===== src/rtl/seg7_bcd_counter.sv =====
// Multi-digit BCD up/down counter with prescaled tick, clear/load and wrap flag,
// driving a time-multiplexed seven-segment display (registered segments/digit_sel).
module seg7_bcd_counter #(
  parameter int DIGITS       = 4,
  parameter int PRESCALE     = 1000,
  parameter int SCAN_DIV     = 256,
  parameter bit COMMON_ANODE = 1'b0
) (
  input  logic                  clk,
  input  logic                  rst_n,
  input  logic                  run,
  input  logic                  up_dn,
  input  logic                  clear,
  input  logic                  load,
  input  logic [4*DIGITS-1:0]   load_val,
  output logic [4*DIGITS-1:0]   count,
  output logic                  wrap,
  output logic [6:0]            segments,
  output logic [DIGITS-1:0]     digit_sel
);

  localparam int PW = (PRESCALE > 1) ? $clog2(PRESCALE) : 1;
  localparam int SW = (SCAN_DIV > 1) ? $clog2(SCAN_DIV) : 1;
  localparam int IW = (DIGITS > 1) ? $clog2(DIGITS) : 1;
  localparam logic [PW-1:0] PRE_MAX  = PW'(PRESCALE - 1);
  localparam logic [SW-1:0] SCAN_MAX = SW'(SCAN_DIV - 1);
  localparam logic [IW-1:0] IDX_MAX  = IW'(DIGITS - 1);

  logic [PW-1:0]       presc_q;
  logic [4*DIGITS-1:0] count_q, count_d;
  logic                wrap_q, wrap_d;
  logic [SW-1:0]       scan_cnt_q;
  logic [IW-1:0]       scan_idx_q;
  logic [6:0]          seg_q;
  logic [DIGITS-1:0]   sel_q;
  logic                tick;
  logic [3:0]          dig;
  logic                carry;
  logic [3:0]          cur_digit;

  function automatic logic [6:0] seg7(input logic [3:0] d);
    case (d)
      4'd0:    seg7 = 7'h3F;
      4'd1:    seg7 = 7'h06;
      4'd2:    seg7 = 7'h5B;
      4'd3:    seg7 = 7'h4F;
      4'd4:    seg7 = 7'h66;
      4'd5:    seg7 = 7'h6D;
      4'd6:    seg7 = 7'h7D;
      4'd7:    seg7 = 7'h07;
      4'd8:    seg7 = 7'h7F;
      4'd9:    seg7 = 7'h6F;
      default: seg7 = 7'h00;
    endcase
  endfunction

  assign tick = run && (presc_q == PRE_MAX);

  // Ripple carry/borrow through all digits in one cycle; carry out of the top is the wrap.
  always_comb begin
    count_d = count_q;
    wrap_d  = 1'b0;
    dig     = 4'd0;
    carry   = 1'b0;
    if (clear) begin
      count_d = '0;
    end else if (load) begin
      for (int i = 0; i < DIGITS; i++) begin
        dig = load_val[4*i +: 4];
        count_d[4*i +: 4] = (dig > 4'd9) ? 4'd9 : dig;
      end
    end else if (tick) begin
      carry = 1'b1;
      for (int i = 0; i < DIGITS; i++) begin
        dig = count_q[4*i +: 4];
        if (carry) begin
          if (up_dn) begin
            if (dig == 4'd9) begin
              dig   = 4'd0;
              carry = 1'b1;
            end else begin
              dig   = dig + 4'd1;
              carry = 1'b0;
            end
          end else begin
            if (dig == 4'd0) begin
              dig   = 4'd9;
              carry = 1'b1;
            end else begin
              dig   = dig - 4'd1;
              carry = 1'b0;
            end
          end
        end
        count_d[4*i +: 4] = dig;
      end
      wrap_d = carry;
    end
  end

  always_comb begin
    cur_digit = 4'd0;
    for (int i = 0; i < DIGITS; i++) begin
      if (scan_idx_q == IW'(i)) cur_digit = count_q[4*i +: 4];
    end
  end

  always_ff @(posedge clk or negedge rst_n) begin
    if (!rst_n) begin
      presc_q <= '0;
      count_q <= '0;
      wrap_q  <= 1'b0;
    end else begin
      count_q <= count_d;
      wrap_q  <= wrap_d;
      if (clear || load) begin
        presc_q <= '0;
      end else if (run) begin
        presc_q <= (presc_q == PRE_MAX) ? '0 : presc_q + 1'b1;
      end
    end
  end

  // Scan runs free of run/clear/load; select and pattern come from the same index so they move together.
  always_ff @(posedge clk or negedge rst_n) begin
    if (!rst_n) begin
      scan_cnt_q <= '0;
      scan_idx_q <= '0;
      seg_q      <= 7'h3F;
      sel_q      <= DIGITS'(1);
    end else begin
      seg_q <= seg7(cur_digit);
      sel_q <= DIGITS'(1) << scan_idx_q;
      if (scan_cnt_q == SCAN_MAX) begin
        scan_cnt_q <= '0;
        scan_idx_q <= (scan_idx_q == IDX_MAX) ? '0 : scan_idx_q + 1'b1;
      end else begin
        scan_cnt_q <= scan_cnt_q + 1'b1;
      end
    end
  end

  assign count     = count_q;
  assign wrap      = wrap_q;
  assign segments  = COMMON_ANODE ? ~seg_q : seg_q;
  assign digit_sel = COMMON_ANODE ? ~sel_q : sel_q;

endmodule

===== config.mk =====
export PLATFORM = ihp-sg13g2
export DESIGN_NAME = seg7_bcd_counter
export DESIGN_NICKNAME = d
export VERILOG_FILES = /design/src/rtl/seg7_bcd_counter.sv
export SDC_FILE = /design/constraint.sdc
export NUM_CORES = 1
export LEC_CHECK = 0
export BUFFER_PORTS_ARGS = -buffer_cell sg13g2_buf_2
export CAP_MARGIN = 20
export CORE_UTILIZATION = 63
export CTS_BUF_LIST = sg13g2_buf_8
export DETAILED_ROUTE_END_ITERATION = 16
export PLACE_DENSITY = 0.9
export SYNTH_ARGS = -nofsm -noshare
export SYNTH_HDL_FRONTEND = slang
export SYNTH_SLANG_ARGS = --single-unit

===== constraint.sdc =====
create_clock -name clk -period 2.6 [get_ports clk]
set_clock_uncertainty 0.05 [all_clocks]
set_input_delay 0.52 -clock clk [delete_from_list [all_inputs] [get_ports clk]]
set_output_delay 0.52 -clock clk [all_outputs]
set_load 0.03 [all_outputs]

### Yosys cells after proc, flatten, opt, wreduce, memory -nomap -nowiden

Memory sizes are Yosys's and may differ from the RTL's. A register that Yosys moved wholly into a read port is not among the register bits.
Cells that the tools add are included.

| storage, ports and cells | value |
|---|---|
| RAM bits | 0 |
| output and inout port bits | 28 |
| bits in registers | 41 |
| memories | 1 |
| bits in latches | 0 |
| logic and storage cells | 109 |
| bits in read-only memories | 112 |

Memories:

| memory | words | width | read ports | clocked after Yosys merged registers in | wr ports | line | RTL |
|---|---|---|---|---|---|---|---|
| (no name shown) | 16 | 7 | 1 | 1 | 0 | 42 | `case (d)` |

| operators by class | value |
|---|---|
| add/sub/neg operators | 11 |
| shift operators | 1 |
| $lt $le $gt $ge | 4 |
| div/mod/pow operators | 0 |
| $mul | 0 |
| muxes and demuxes | 58 |
| reductions and logical operators | 16 |
| bitwise operators | 0 |
| equal/unequal tests | 9 |

Operator list:

| operator | number |
|---|---|
| 2-to-1 mux 4 bit | 23 |
| 2-to-1 mux 16 bit | 3 |
| 2-to-1 mux 10 bit | 3 |
| 2-to-1 mux 1 bit | 27 |
| adder 4 x 1 -> 4 bit (second input constant) | 4 |
| == test 4 bit (second input constant) | 4 |
| > comparator 4 bit (second input constant) | 4 |
| zero test 4 bit | 4 |
| subtractor 4 x 1 -> 4 bit (second input constant) | 4 |
| nonzero test 3 bit | 4 |
| adder 10 x 1 -> 10 bit (second input constant) | 1 |
| == test 10 bit (second input constant) | 1 |
| adder 8 x 1 -> 8 bit (second input constant) | 1 |
| == test 8 bit (second input constant) | 1 |
| 2-to-1 mux 8 bit | 1 |
| AND reduction 2 bit | 3 |
| == test 2 bit (second input constant) | 2 |
| left shift 1 x 2 -> 4 bit (first input constant) | 1 |
| adder 2 x 1 -> 2 bit (second input constant) | 1 |
| == test 2 x 1 -> 1 bit (second input constant) | 1 |
| zero test 2 bit | 1 |
| 2-to-1 mux 2 bit | 1 |
| nonzero test 2 bit | 1 |
| logical AND 1 bit | 1 |
| other kinds (2) | 2 |

### Logic depth before layout (Yosys ltp)

Gate-level depths: netlist of the first run.

| logic depth | value |
|---|---|
| depth after elaboration | 18 |
| mapped depth | 8 |
| depth with buffers taken out | 5 |

### Least setup slack after synthesis of the first run

OpenSTA, ideal clock, no wires.

| timing | value |
|---|---|
| kind | in2reg |
| start point | in run |
| end point | reg count_q[13], in the netlist count[13] |
| path buffers | 0 |
| data arrival time | 1518 ps |
| setup time | 119 ps |
| data required time | 2431 ps |
| slack | 913 ps |
| stages on the path | 5 |
| cell sequence | and4_1 nand4_1 nor4_2 mux2_1 a21o_1 |

| between the ends | value |
|---|---|
| word-level cells in the longest chain between the ends | 3 |

Ends and longest elaborated chain:

| what | line | RTL |
|---|---|---|
| from (decl) | 11 | `input logic run,` |
| logical AND 1 bit | 57 | `assign tick = run && (presc_q == PRE_MAX);` |
| nonzero test 3 bit (no line) | - |  |
| AND reduction 2 bit (no line) | - |  |
| to (signal assigned) | 114 | `count_q <= count_d;` |
| to (decl) | 30 | `logic [4*DIGITS-1:0] count_q, count_d;` |

No other way between the ends.
A chain may end at the register's enable or synchronous reset.

### Worst setup path after layout of the first run

Ends and elaborated chain as after synthesis.

==> results of run 1 <==
power by group through the flow:
stage	Clock [mW]	Sequential, mW	Combinational [mW]
after detailed placement	0	1.06	0.251
after global placement	0	1.06	0.242
after CTS	0.432	1.06	0.253
after global routing	0.460	1.06	0.278
final	0.426	1.06	0.254
after floorplan	0	1.08	0.140
cells by family after synthesis:
| family | synth area share (%) |
|---|---|
| and+or+nand+nor | 26.5 |
| AOI/OAI and AO/OA | 13.6 |
| DFF | 44.5 |
| buffers and inverters | 4.46 |
| xor gates and xnor gates | 7.42 |
| muxes | 3.57 |
sequential cells by signal, indices dropped and copies added (netlist names):
signal / count
count: 16
presc_q: 10
scan_cnt_q: 8
segments: 7
digit_sel: 4
scan_idx_q: 2
wrap: 1
cell usage after synthesis, types with 2 or more instances:
| cell type | count |
|---|---|
| buf_2 | 2 |
| nor3_1 | 19 |
| or2_1 | 10 |
| a21oi_1 | 14 |
| nor2_1 | 34 |
| o21ai_1 | 29 |
| nand3_1 | 13 |
| inv_1 | 20 |
| buf_1 | 15 |
| a221oi_1 | 12 |
| nand2_1 | 24 |
| a22oi_1 | 6 |
| and4_1 | 3 |
| dfrbpq_1 | 48 |
| nor4_1 | 4 |
| a21o_1 | 7 |
| and2_1 | 3 |
| xnor2_1 | 17 |
| nand2b_1 | 11 |
| mux2_1 | 2 |
| and3_1 | 11 |
| xor2_1 | 10 |
| mux4_1 | 4 |
| nor2b_1 | 11 |
| nand4_1 | 5 |
| or3_1 | 3 |
layer usage:
metal	up-vias	GRT usage (%)	routed length, um
Metal1	1385	-	-
Metal2	1210	25.8	5640
Metal3	108	12.1	3910
Metal4	2	0.475	613
Metal5	-	0	4
area by class of cell:
type	count	area, um2	share of cell area [%]
clock buffer	9	212	3.51
inverter	20	109	1.80
multi-input combinational	255	2700	44.6
sequential	48	2350	38.9
timing repair buffer	81	677	11.2
path summary, 6_finish.rpt:
path	from	to	cells after the start
worst max register to register	presc_q[0]	count[13]	5
min in group asynchronous	rst_n	presc_q[6]	1
worst min-delay path	scan_cnt_q[3]	scan_cnt_q[3]	1
worst min register to register	scan_cnt_q[3]	scan_cnt_q[3]	1
worst max-delay path	run	count[13]	6
max in group asynchronous	rst_n	count[7]	3
per-stage QoR:
stage,std cells,hold WS [ps],worst slack [ps],cell area [um2]
floorplan,340,209,913,5290
global placement,404,219,729,5840
detailed placement,404,226,647,5840
CTS,413,234,841,6050
global route,413,240,757,6050
finish,413,229,822,6050
worst max-delay path, stage by stage:
cell and delay (ps):
buf_2 80, and4_1 220, nand4_1 250, nor4_2 360, mux2_1 240, a21o_1 110
==> metrics.md, run 1 <==
| Metric | Value |
|---|---|
| Antenna Nets Post-Route | `0` |
| Wire per inst | `about 25 um` |
| Vias | `2705` |
| Clk sinks | `48` |
| # IOs | `50` |
| Register bit total from synthesis | `between 40 and 50` |
| Leak pwr | `approximately 150 nW` |
| Commonest non-fill, non-tap cell in the layout | `buf_2` |
| CTS max path bufs | `2` |
| Post-synthesis cell type count | `29` |
| RSZ-0062 raised after global routing | `false` |
| FMAX | `563 MHz` |
| Area leader, netlist | `dfrbpq_1` |
| Pins over their fanout limit | `0` |
| Class of the tightest hold or removal check | `flop to flop` |
| Slew headroom | `approximately 87%` |
| Starting Density | `66.7%` |
| CP max FO | `6` |
| Synth area leaders | `dfrbpq_1 (44%), o21ai_1 (5.0%), nor2_1 (4.7%), xnor2_1 (4.7%), a221oi_1 (3.3%)` |
| Grt ovf | `0` |
| Post-CTS setup buffers | `0` |
| Die Wd | `~130 um` |
| CTS Hold Bufs | `0` |
| Mapped Nets | `362` |
| Synth Area per Inst | `approximately 16 um2` |
| IO Port Bufs | `49` |
| Total of fill cells in the finished design | `352` |
| Crit path DAT | `around 1800 ps` |
| Switching power share of the total | `between 15 and 20%` |
| Root Buffer | `buf_8` |
| Pre-antenna DRT Iters | `4` |
| Mapped cell area | `~0.0053 mm2` |
| Peak supply drop | `0.00296 V` |
| PostCTS Resize Cnt | `0` |
| Worst-skew pair later-pin latency | `roughly 170 ps` |
| Critical Path Source Type | `primary input` |
| Sequential area share after synthesis | `roughly 44%` |
| Global-route wire length before repair | `~17 mm` |
| Syn. warnings | `1` |
| Status | `completed` |
| Hold Fails Final Rpt | `0` |
| Clock transition at path regs | `around 30 ps` |
| # Max-Cap Violations | `0` |
| Seq pwr share | `60.8%` |
| Setup TNS | `0 ps` |
| Internal power | `~1.4 mW` |
| Comb power frac | `14.6%` |
| PD cells | `around 290 mW/mm2` |
| Final layout net count | `between 400 and 500` |
| Die Y-Extent | `between 100 and 150 um` |
| Count of final setup violators | `0` |
| Via/cell ratio | `roughly 6.5` |
| FP Rows | `23` |
| CP required | `2610 ps` |
| Antenna cells | `0` |
| DP HPWL | `7.93 mm` |
| Post-route DRC | `0` |
| Final Wtd Congestion | `between 0.4 and 0.5` |
| Psw | `approximately 0.35 mW` |
| Detailed Route WL | `slightly above 10 mm` |
| Critical path class | `primary input to flop` |
| Total power | `1.74 mW` |
| Tcrit/Tclk final | `a little under 70%` |
| Initial antenna violation count | `0` |
| # Taps | `0` |
| Total GRT Usage | `~9.1%` |
| Largest net degree at the start of global routing | `9` |
| Top_reg_cell synth | `dfrbpq_1` |
| Number of DRC markers in iteration 0 | `roughly 140` |
| CORE AREA | `0.00793 mm2` |
| Final min period | `roughly 1800 ps` |
| Most frequent cells in the layout | `buf_2 (49), dfrbpq_1 (48), nor2_1 (34)` |
| Clk network pwr share | `about a quarter` |
| Worst R2R Setup Slack | `between 1000 and 1500 ps` |
| Crit. End Element | `flop` |
| Htree depth | `3` |
| Mapped Cells | `340` |
| Die ar. | `roughly 0.016 mm2` |
| Yosys top cell area share | `between 40% and 50%` |
| Worst-Margin Slew | `approximately 320 ps` |
| Final Core Density | `between 70 and 80%` |
| Vias in the first global route | `2639` |
| TritonCTS clock tree | `done` |
| Max-slew violation count | `0` |
| Layout cell share with drive strength beyond 1 | `14.5%` |
| CTS buffer count | `9` |
| Area growth, synth to finish | `14.4%` |
No activity file was read; power rests on OpenSTA's default activity.
==> run 2, diff against run 1 <==
--- a/config.mk
+++ b/config.mk
@@ -7,10 +7,10 @@
 export LEC_CHECK = 0
 export BUFFER_PORTS_ARGS = -buffer_cell sg13g2_buf_2
 export CAP_MARGIN = 20
-export CORE_UTILIZATION = 63
+export CORE_UTILIZATION = 53
 export CTS_BUF_LIST = sg13g2_buf_8
 export DETAILED_ROUTE_END_ITERATION = 16
-export PLACE_DENSITY = 0.9
+export PLACE_DENSITY = 0.8
 export SYNTH_ARGS = -nofsm -noshare
 export SYNTH_HDL_FRONTEND = slang
 export SYNTH_SLANG_ARGS = --single-unit
==> constraint.sdc (replaced) <==
create_clock -name clk -period 1.6 [get_ports clk]
set_clock_uncertainty 0.05 [all_clocks]
set_input_delay 0.32 -clock clk [delete_from_list [all_inputs] [get_ports clk]]
set_output_delay 0.32 -clock clk [all_outputs]
set_load 0.03 [all_outputs]
==> run 2 against run 1 <==
Setup slack lost 590 ps. Cell area rose by 0.63%. Critical path type is now flop to flop. Die area grew 13%. Sequential cell count unchanged. Combinational power grew 60%.
==> metrics.md, run 2 (same netlist as run 1, synthesis figures left out) <==
| Metric | Value |
|---|---|
| Class of the tightest hold or removal check | `flop to flop` |
| HP Start | `scan_cnt_q[0]` |
| Die ar. | `0.0182 mm2` |
| CP required | `between 1500 and 2000 ps` |
| Antenna Nets Post-Route | `0` |
| Critical Path Source Type | `flop` |
| Global-route wire length before repair | `approximately 16 mm` |
| DRT Metal2 WL | `between 4 and 5 mm` |
| Count of final setup violators | `0` |
| Critical path class | `flop to flop` |
| Root Buffer | `buf_8` |
| Post-Place Worst Slack | `~83 ps` |
| Most frequent cells in the layout | `buf_2 (50), dfrbpq_1 (48), buf_1 (36)` |
| CTS max path bufs | `2` |
| Total GRT Usage | `7.85%` |
| Cell Count, Final, Fillers Out | `418` |
| FMAX | `~730 MHz` |
| Placed Instance Area | `between 0.005 and 0.006 mm2` |
| Crit path DAT | `between 1000 and 1500 ps` |
| Crit. End Element | `flop` |
| Final Wtd Congestion | `approximately 0.50` |
| Wire length on Metal3 | `4.72 mm` |
| Reg2reg start | `presc_q[9]` |
| Grt ovf | `0` |
| RSZ-0062 raised after global routing | `false` |
| Hold Fails Final Rpt | `0` |
| # Taps | `0` |
| Tcrit/Tclk final | `85.8%` |
| Max-slew violation count | `0` |
| Antenna cells | `0` |
| FP Rows | `26` |
| Worst-Margin Slew | `around 290 ps` |
| Final Core Density | `a little over 60%` |
| Fin worst setup slack | `between 200 and 250 ps` |
| Via/cell ratio | `slightly above 6` |
| Clk sinks | `48` |
| DP HPWL | `about 7.9 mm` |
| Detailed Route WL | `between 9 and 10 mm` |
| Vias in the first global route | `about 2700` |
| Die Wd | `between 100 and 150 um` |
| Pins over their fanout limit | `0` |
| PD cells | `approximately 460 mW/mm2` |
| Pre-antenna DRT Iters | `4` |
| Die Y-Extent | `approximately 130 um` |
| Number of DRC markers in iteration 0 | `between 150 and 200` |
| Status | `completed` |
| Clock transition at path regs | `roughly 30 ps` |
| Worst-skew pair later-pin latency | `between 150 and 200 ps` |
| Post-CTS setup buffers | `0` |
| CORE AREA | `between 0.009 and 0.01 mm2` |
| Crit path from | `presc_q[9]` |
| Peak supply drop | `around 0.0072 V` |
| Largest net degree at the start of global routing | `9` |
| Slew headroom | `about nine tenths` |
| CTS Hold Bufs | `0` |
| # Max-Cap Violations | `0` |
| Commonest non-fill, non-tap cell in the layout | `buf_2` |
| Leak pwr | `roughly 260 nW` |
| WL Metal4 | `around 320 um` |
| Design area | `about 0.0061 mm2` |
| Total of fill cells in the finished design | `just over 500` |
| Area growth, synth to finish | `15.1%` |
| IO Port Bufs | `just under 50` |
| PostCTS Resize Cnt | `0` |
| Final min period | `1370 ps` |
| Setup TNS | `0 ps` |
| Wire per inst | `23.8 um` |
| Post-route DRC | `0` |
| Layout cell share with drive strength beyond 1 | `around 15%` |
| Final layout net count | `between 400 and 500` |
| FF+latch area | `0.00235 mm2` |
| Footprint of the multi-input gates | `around 0.0027 mm2` |
| Vias | `about 2600` |
| CP max FO | `6` |
| Largest register FFs | `16` |
| # placed instances | `between 400 and 500` |
| Total power | `2.82 mW` |
| CTS buffer count | `9` |
| Initial antenna violation count | `0` |
| Htree depth | `3` |
| Worst hold margin | `approximately 230 ps` |
| TritonCTS clock tree | `done` |
| # IOs | `50` |
| Starting Density | `roughly 54%` |
==> run 2: changes by cell type in the layout (fill, tap and decap cells not counted), sizes merged <==
cell	delta
buf	+5
==> run 2: power by group <==
group / internal [mW] / switching (mW)
registers: 1.69 / 0.0323
logic: 0.158 / 0.248
clock network: 0.413 / 0.284
==> run 2: worst max-delay path, cell delays in order (launching register included) <==
cell      delay [ps]
dfrbpq_1         190
nor2b_1          200
nand4_1          220
buf_1            140
nor3_2           210
nand4_1          150
and3_1           100
==> run 2: area by class of cell <==
class | instances | area share (%)
repair buffers | 86 | 11.7
multi-input cells | 255 | 44.3
flip-flops and latches | 48 | 38.6
clock buffers | 9 | 3.49
inverters | 20 | 1.79
==> run 2: metal layers <==
layer	track usage [%]	up-vias	part of all wire, %
Metal3	12.6	52	48
Metal2	19.4	1156	49
Metal4	0.130	0	3.2
Metal5	0	-	0
Metal1	-	1389	-
==> run 2: worst paths after layout <==
kind | to | slack [ps] | cells after the start
max in group asynchronous | scan_cnt_q[5] | 700 | 3
worst min register to register | scan_cnt_q[0] | 230 | 1
worst max register to register | count[11] | 230 | 6
worst min-delay path | scan_cnt_q[0] | 230 | 1
min in group asynchronous | presc_q[5] | 340 | 1
worst max-delay path | count[11] | 230 | 6
==> run 3, diff against run 2 <==
--- a/config.mk
+++ b/config.mk
@@ -5,7 +5,7 @@
 export SDC_FILE = /design/constraint.sdc
 export NUM_CORES = 1
 export LEC_CHECK = 0
-export BUFFER_PORTS_ARGS = -buffer_cell sg13g2_buf_2
+export BUFFER_PORTS_ARGS = -buffer_cell sg13g2_buf_1
 export CAP_MARGIN = 20
 export CORE_UTILIZATION = 53
 export CTS_BUF_LIST = sg13g2_buf_8
==> run 3 against run 2 <==
Sequential power hardly changed. Via count is 3.3% higher. Register-to-register slack hardly changed. Clock power is 0.7% lower. Maximum frequency is 0.87% higher. Die area stayed put. Power is 0.87% lower. Highest routed layer unchanged. Routed wire length is 0.22% lower. Worst hold slack hardly changed. Combinational power is 5% lower. Non-clock buffer count is 1 lower.
==> metrics.md, run 3 (same netlist as run 1, synthesis figures left out) <==
| Metric | Value |
|---|---|
| Status | `completed` |
| CP required | `between 1500 and 2000 ps` |
| Clock transition at path regs | `30 ps` |
| CTS max path bufs | `2` |
| Cell repeated most along the worst path | `nand4_1` |
| CP max FO | `6` |
| Post-CTS setup buffers | `0` |
| Internal power | `around 2.2 mW` |
| Worst-Margin Slew | `338 ps` |
| Design area | `0.00600 mm2` |
| PostCTS Resize Cnt | `0` |
| IO Port Bufs | `49` |
| Root Buffer | `buf_8` |
| CTS buffer count | `9` |
| Die ar. | `between 0.015 and 0.02 mm2` |
| Commonest non-fill, non-tap cell in the layout | `buf_1` |
| Max-slew violation count | `0` |
| Vias | `2682` |
| Wire per inst | `about 24 um` |
| DP HPWL | `7.87 mm` |
| Die Y-Extent | `approximately 130 um` |
| Grt ovf | `0` |
| Area growth, synth to finish | `13.5%` |
| TritonCTS clock tree | `done` |
| Comb power frac | `approximately 14%` |
| Layout cell share with drive strength beyond 1 | `roughly 3.8%` |
| Crit path DAT | `roughly 1400 ps` |
| Peak supply drop | `0.00467 V` |
| Most frequent cells in the layout | `buf_1 (80), dfrbpq_1 (48), nor2_1 (34)` |
| Count of final setup violators | `0` |
| CP peak stage delay | `230 ps` |
| Die Wd | `approximately 130 um` |
| Final Core Density | `61.4%` |
| Via/cell ratio | `roughly 6.4` |
| Slew headroom | `86.5%` |
| Detailed Route WL | `around 9.9 mm` |
| FMAX | `about 740 MHz` |
| Largest net degree at the start of global routing | `9` |
| Crit. End Element | `flop` |
| Initial antenna violation count | `0` |
| Worst path bufs/invs | `1` |
| CP top delay family | `simple AND/OR/NAND/NOR gates` |
| Fin worst setup slack | `between 200 and 250 ps` |
| CP cell instances | `and4_1, nand4_1, buf_1, nor3_2, nand4_1, and3_1` |
| Total GRT Usage | `under 10%` |
| Post-Place Worst Slack | `around 90 ps` |
| CTS Hold Bufs | `0` |
| Antenna Nets Post-Route | `0` |
| Clk network pwr share | `24.7%` |
| FF-to-FF path depth | `6` |
| # Max-Cap Violations | `0` |
| Worst-skew pair later-pin latency | `170 ps` |
| Antenna cells | `0` |
| # Taps | `0` |
| Starting Density | `54.1%` |
| Total power | `between 2 and 3 mW` |
| Htree depth | `3` |
| Switching power share of the total | `19.9%` |
| Worst Hold Depth | `1` |
| PD cells | `467 mW/mm2` |
| Critical Path Source Type | `flop` |
| # IOs | `50` |
| Pre-antenna DRT Iters | `4` |
| Seq pwr share | `roughly three fifths` |
| Crit path depth | `6` |
| RSZ-0062 raised after global routing | `false` |
| Final min period | `1360 ps` |
| Post-route DRC | `0` |
| Number of DRC markers in iteration 0 | `196` |
| CORE AREA | `slightly below 0.01 mm2` |
| Critical path class | `flop to flop` |
| Final Wtd Congestion | `just under 0.5` |
| Hold Fails Final Rpt | `0` |
| Clk sinks | `48` |
| Vias in the first global route | `roughly 2600` |
| Placed Instance Area | `roughly 0.0058 mm2` |
| Leak pwr | `~270 nW` |
| Pins over their fanout limit | `0` |
| Global-route wire length before repair | `~16 mm` |
| Psw | `roughly 0.56 mW` |
| Final layout net count | `441` |
| Tcrit/Tclk final | `a little under nine tenths` |
| Class of the tightest hold or removal check | `flop to flop` |
| FP Rows | `26` |
| Setup TNS | `0 ps` |
| Slowest CP cell | `dfrbpq_1` |
| Largest register FFs | `16` |
-- run 3: cell types whose count changed in the layout (fill, tap and decap cells not counted), sizes merged --
cell and delta:
buf -1
-- run 3: final timing paths --
| check | endpoint | start | slack (ps) |
|---|---|---|---|
| setup / recovery | count[11] | presc_q[0] | 240 |
| hold / removal | scan_cnt_q[3] | scan_cnt_q[3] | 230 |
| setup reg to reg | count[11] | presc_q[0] | 240 |
| hold reg to reg | scan_cnt_q[3] | scan_cnt_q[3] | 230 |
| max in group asynchronous | segments[3] | rst_n | 490 |
| min in group asynchronous | count[7] | rst_n | 450 |
-- run 3: per-layer routing --
metal   track usage [%]  part of all wire (%)  vias to the layer above  routed length (um)
Metal4                0                   3.6                        0                 355
Metal5                0                     0                        -                   0
Metal3             12.5                    47                       66                4630
Metal1                -                     -                     1393                   -
Metal2             19.5                    50                     1223                4920
-- run 3: cell type report --
cell class	count	area [um2]
fillers	498	3770
repair buffers	85	626
clock buffers	9	212
flip-flops and latches	48	2350
multi-input cells	255	2700
inverters	20	109
-- run 3: stage by stage --
stage | std cells | hold WS, ps
2_1_floorplan | 340 | 209
3_3_place_gp | 407 | 222
3_5_place_dp | 408 | 224
4_1_cts | 417 | 234
5_1_grt | 417 | 237
6_report | 417 | 232
-- run 3: worst reg2reg max path, stage by stage, from the launching register on --
cell	delay [ps]
dfrbpq_1	230
and4_1	190
nand4_1	200
buf_1	140
nor3_2	210
nand4_1	150
and3_1	100
-- run 3: power by group through the flow --
stage | Clock [mW] | Sequential [mW] | Combinational (mW)
CTS | 0.708 | 1.72 | 0.387
floorplan | 0 | 1.76 | 0.228
finish | 0.692 | 1.72 | 0.387
global route | 0.751 | 1.72 | 0.430
global placement | 0 | 1.73 | 0.376
detailed placement | 0 | 1.73 | 0.385
